--- src/rtl/coeff_pingpong_buffer.sv ---
// Purpose: ping-pong assembler that collects indexed JPEG coefficients into 64-entry blocks.
// Latency: a block is presented on block_valid the cycle after its closing block_done edge.
// Backpressure: in_ready drops while both banks are full; anything offered then is dropped and flags err_overrun.
//
// Ports:
//   clk, rst_n        clock, asynchronous active-low reset
//   coeff_in          signed coefficient value (WIDTH bits)
//   coeff_index       coefficient position, zigzag order when ZIGZAG=1, natural order otherwise
//   coeff_valid       write strobe, taken only while in_ready=1
//   block_done        closes the fill bank, taken only while in_ready=1
//   block_tag_in      tag captured with block_done
//   in_ready          a fill bank is available
//   block_out_flat    presented block in natural order, entry k at [k*WIDTH +: WIDTH]
//   block_tag         tag of the presented block
//   block_valid       a full block is presented
//   block_ready       downstream takes the presented block
//   err_overrun       sticky: a write or close was offered while in_ready=0
module coeff_pingpong_buffer #(
    parameter int WIDTH  = 16,
    parameter int TAG_W  = 2,
    parameter int ZIGZAG = 1
) (
    input  logic                    clk,
    input  logic                    rst_n,
    input  logic signed [WIDTH-1:0] coeff_in,
    input  logic [5:0]              coeff_index,
    input  logic                    coeff_valid,
    input  logic                    block_done,
    input  logic [TAG_W-1:0]        block_tag_in,
    output logic                    in_ready,
    output logic [WIDTH*64-1:0]     block_out_flat,
    output logic [TAG_W-1:0]        block_tag,
    output logic                    block_valid,
    input  logic                    block_ready,
    output logic                    err_overrun
);

    // Zigzag scan position -> natural (raster) position.
    localparam logic [5:0] ZZ2NAT [64] = '{
        6'd0,  6'd1,  6'd8,  6'd16, 6'd9,  6'd2,  6'd3,  6'd10,
        6'd17, 6'd24, 6'd32, 6'd25, 6'd18, 6'd11, 6'd4,  6'd5,
        6'd12, 6'd19, 6'd26, 6'd33, 6'd40, 6'd48, 6'd41, 6'd34,
        6'd27, 6'd20, 6'd13, 6'd6,  6'd7,  6'd14, 6'd21, 6'd28,
        6'd35, 6'd42, 6'd49, 6'd56, 6'd57, 6'd50, 6'd43, 6'd36,
        6'd29, 6'd22, 6'd15, 6'd23, 6'd30, 6'd37, 6'd44, 6'd51,
        6'd58, 6'd59, 6'd52, 6'd45, 6'd38, 6'd31, 6'd39, 6'd46,
        6'd53, 6'd60, 6'd61, 6'd54, 6'd47, 6'd55, 6'd62, 6'd63
    };

    // Coefficient storage is never reset: the written-bitmaps mask stale
    // contents, which is what gives the implicit zero-fill.
    logic [WIDTH-1:0] mem    [2][64];
    logic [63:0]      bitmap [2];
    logic [TAG_W-1:0] tag_q  [2];

    logic       wp;       // bank currently filling
    logic       rp;       // oldest full bank, the one presented
    logic [1:0] count;    // number of full banks, 0..2
    logic       err_q;

    logic       wr_en;
    logic       close_en;
    logic       accept_en;
    logic [5:0] wr_addr;

    // in_ready and block_valid come from registered state only, so there is
    // no combinational path from block_ready back to in_ready.
    assign in_ready    = (count != 2'd2);
    assign block_valid = (count != 2'd0);

    assign wr_en     = coeff_valid && in_ready;
    assign close_en  = block_done  && in_ready;
    assign accept_en = block_valid && block_ready;

    assign wr_addr = (ZIGZAG != 0) ? ZZ2NAT[coeff_index] : coeff_index;

    always_ff @(posedge clk) begin
        if (wr_en) begin
            mem[wp][wr_addr] <= coeff_in;
        end
    end

    // When count is 1 the filling and presented banks differ; when count is
    // 0 or 2 either writes or accepts are impossible, so the set and the
    // clear below never target the same bank in one cycle.
    always_ff @(posedge clk or negedge rst_n) begin
        if (!rst_n) begin
            bitmap[0] <= '0;
            bitmap[1] <= '0;
        end else begin
            if (wr_en) begin
                bitmap[wp][wr_addr] <= 1'b1;
            end
            if (accept_en) begin
                bitmap[rp] <= '0;
            end
        end
    end

    always_ff @(posedge clk or negedge rst_n) begin
        if (!rst_n) begin
            tag_q[0] <= '0;
            tag_q[1] <= '0;
        end else if (close_en) begin
            tag_q[wp] <= block_tag_in;
        end
    end

    always_ff @(posedge clk or negedge rst_n) begin
        if (!rst_n) begin
            wp    <= 1'b0;
            rp    <= 1'b0;
            count <= 2'd0;
        end else begin
            if (close_en) begin
                wp <= ~wp;
            end
            if (accept_en) begin
                rp <= ~rp;
            end
            unique case ({close_en, accept_en})
                2'b10:   count <= count + 2'd1;
                2'b01:   count <= count - 2'd1;
                default: count <= count;
            endcase
        end
    end

    always_ff @(posedge clk or negedge rst_n) begin
        if (!rst_n) begin
            err_q <= 1'b0;
        end else if ((coeff_valid || block_done) && !in_ready) begin
            err_q <= 1'b1;
        end
    end

    assign err_overrun = err_q;
    assign block_tag   = tag_q[rp];

    for (genvar k = 0; k < 64; k++) begin : g_out
        assign block_out_flat[k*WIDTH +: WIDTH] = bitmap[rp][k] ? mem[rp][k] : '0;
    end

endmodule

--- config.mk ---
export PLATFORM = ihp-sg13g2
export DESIGN_NAME = coeff_pingpong_buffer
export DESIGN_NICKNAME = d
export VERILOG_FILES = /design/src/rtl/coeff_pingpong_buffer.sv
export SDC_FILE = /design/constraint.sdc
export NUM_CORES = 2
export LEC_CHECK = 0
export BUFFER_PORTS_ARGS = -buffer_cell sg13g2_buf_4
export CAP_MARGIN = 40
export CORE_ASPECT_RATIO = 1.75
export CORE_MARGIN = 22
export CORE_UTILIZATION = 39
export CTS_BUF_LIST = sg13g2_buf_16
export CTS_CLUSTER_DIAMETER = 40
export DETAILED_ROUTE_END_ITERATION = 12
export PLACE_DENSITY = 0.63
export SLEW_MARGIN = 20
export SYNTH_ARGS = -nofsm -noshare
export SYNTH_HDL_FRONTEND = slang
export SYNTH_SLANG_ARGS = --single-unit
export TNS_END_PERCENT = 50
--- constraint.sdc ---
create_clock -name clk -period 1.73 [get_ports clk]
set_input_delay 0.0865 -clock clk [delete_from_list [all_inputs] [get_ports clk]]
set_output_delay 0.0865 -clock clk [all_outputs]
set_load 0.005 [all_outputs]
==> impl_metrics.ini <==
[timing]
drv_fanout = 1
period_minus_slack_ns = 1.95
slew_headroom_pct = 74.5
tightest_slew_ns = 0.640
finalSetupViolations = 314
skew_ns = 0.0184
setup_ws_ns = -0.218
rsz0062_at_grt = yes
max_freq_ghz = 0.513
maxSlewViolCount = 0
holdWs_ns = 0.259
hold_viol_final = 0
tns_ns = -14.57
fin_crit_sh_pct = 113

[worst_hold_path]
hp-class = primary input to flop
min_from = block_done

[detailed_routing]
drt_wl_total_mm = 528
via_count = 77200
final_antenna_net_count = 0
viasPerCell = 5.62
dr.first_iter.drc_count = 4061
wl_metal3_mm = 230
avgRoutedWirePerCell_um = 38.4
first_pass_iters = 5
drcViolationCount = 0
wl_metal2_mm = 282
wl_metal4_mm = 15.4

[die]
placementRows = 244
dieHeight_um = 967
start_util_pct = 39.1
dieArea_um2 = 553000
io_pins = 1058
die-width_um = 572
core_um2 = 487000
n_tap_cell = 0

[power]
p_leak_nw = 16400
peakVddDrop_mv = 23.0
powerDensity_nw_per_um2 = 653

[final_layout]
drive_above_1_share_pct = 26.8
area_growth_pct = 37.8
nNetsFinal = 13500
fin_cells = 13700

[critical_path]
cp-start-kind = primary input
cp_slowest_cell = nor4_2
critPathLaunch = coeff_index[3]
cp.arrival_ns = 2.29
r2r-start = wp
critPathMaxFanout = 8
endpoint_kind = flop
cp_top_family = buffers and inverters
path_common_cell = buf_4
crit_type = primary input to flop
cp.required_ns = 2.07
crit_chain = buf_4, dlygate4sd3_1, buf_2, nand2b_1, nor3_1, a221oi_1, buf_4, nor4_2, buf_4, mux2_1
timing.critical_path.buf_inv = 5
cpPeakStageDelay_ns = 0.52

[place]
gp_congestion = 0.620
pre_cts_slack_ns = -0.457
dp_hpwl_mm = 426
io_buffers = 1057
dp_cells = 13000

[job]
maxCapViolCount = 0

[outcome]
violations = max-fanout violations, negative setup slack
status = finished, violations left

[global_routing]
grt_usage_pct = 11.9
grt.overflow.total = 0
grt_pass1_wl_mm = 736
grt_pass1_vias = 82700
grt_max_degree = 9
grt_antenna_before_repair = 13

[cts]
numCtsBuffers = 421
clock-sinks = 2185
clockRootBuffer = buf_16
clk_latency_ns = 0.47
htreeDepth = 6
clock_path_buffers = 4
cts_tree = done
path_clk_slew_ns = 0.02

[synthesis]
synth_top_area_share_pct = 56.3
synth.distinct_cells = 40
synth_area_per_cell_um2 = 20.9
yosys_warnings = 1
ys_ff_latch = 2185
yosys-top-cells-count = dfrbpq_1, mux2_1, a21oi_1
yosysTopAreaCell = dfrbpq_1
post-synth-top-count-cell = dfrbpq_1
synthTopCellsByArea = dfrbpq_1, mux2_1, a21oi_1
netlist_instances = 9094
yosysSeqAreaShare_pct = 56.3
synth_area_um2 = 190000
ys.flop_type = dfrbpq_1
## worst min-delay path: cells and delay by family
kind | cells | cell delay, ns
compound gates | 1 | 0.07
buf+inv | 2 | 0.46
simple gates | 1 | 0.04
## kinds of logic (layout without fill, tap and decap cells)
family,Yosys count,after routing,share of synthesized area [%]
flip-flops,2185,2185,56.3
AO/OA/AOI/OAI,1224,1224,5.92
multiplexers,2103,2103,20.1
XOR/XNOR,6,6,0.0458
buffers and inverters,1107,3709,6.71
other,1,2052,0.00382
AND/OR/NAND/NOR,2468,2468,10.9
## through the flow
stage	util [%]	cell area (um^2)	power, mW
final	53.8	262000	171
after detailed placement	47.1	229000	106
after floorplan	-	205000	96.1
after global placement	47.1	229000	106
after CTS	52.9	257000	168
after global routing	53.8	262000	176
## flip-flops by register name, indices dropped and copies added, names as in the netlist
name and cells:
bitmap 128, count 2, err_overrun 1, mem 2048, rp 1, tag_q 4
wp 1
## worst paths after layout
| check | slack [ns] | to | cells after the start |
|---|---|---|---|
| min in group asynchronous | 0.45 | bitmap[24] | 3 |
| hold / removal | 0.26 | err_overrun | 4 |
| setup / recovery | -0.22 | mem[1][16] | 10 |
| setup reg to reg | -0.10 | mem[1][16] | 6 |
| max in group asynchronous | 0.73 | bitmap[73] | 4 |
| hold reg to reg | 0.28 | bitmap[9] | 2 |
## metal layers
layer | up-vias | track usage [%] | part of all wire [%]
Metal5 | - | 0 | 0.014
Metal4 | 19 | 0.584 | 2.9
Metal3 | 1461 | 18.8 | 44
Metal2 | 36400 | 29.1 | 53
Metal1 | 39400 | - | -
## what timing repair did
item | CTS | global route
setup endpoints to repair | 1311 | 1721
gates resized for setup | 935 | 702
cloned | 0 | 0
hold buffers | 30 | 2
endpoints found under the hold margin | 348 | 1
setup buffers | 19 | 55
pin swaps | 43 | 109
## power breakdown
part | switching (mW) | internal (mW)
logic | 14.2 | 13.7
registers | 3.15 | 80.6
clock network | 18.8 | 40.5
## placed cells by master (no fill, tap or decap), drive strengths merged, types with 3 or more instances in the layout
master	count
a21o	10
a21oi	1146
a221oi	11
a22oi	20
and2	1064
and3	3
antennanp	4
buf	3375
dfrbpq	2185
dlygate4sd3	32
inv	302
mux2	2103
nand2	66
nand2b	33
nand3	26
nand3b	9
nand4	6
nor2	1152
nor2b	28
nor3	42
nor4	21
o21ai	37
or2	13
tiehi	2048
xnor2	3
xor2	3
## cell type report
class | instances | area (um^2)
tie cells | 2048 | 14900
diodes | 4 | 21.8
inverters | 105 | 595
clock buffers | 475 | 21500
clock inverters | 197 | 1580
flip-flops and latches | 2185 | 107000
fillers | 25100 | 225000
multi-input cells | 5801 | 73500
repair buffers | 2932 | 42700
Power figures use the tool's default switching activity.
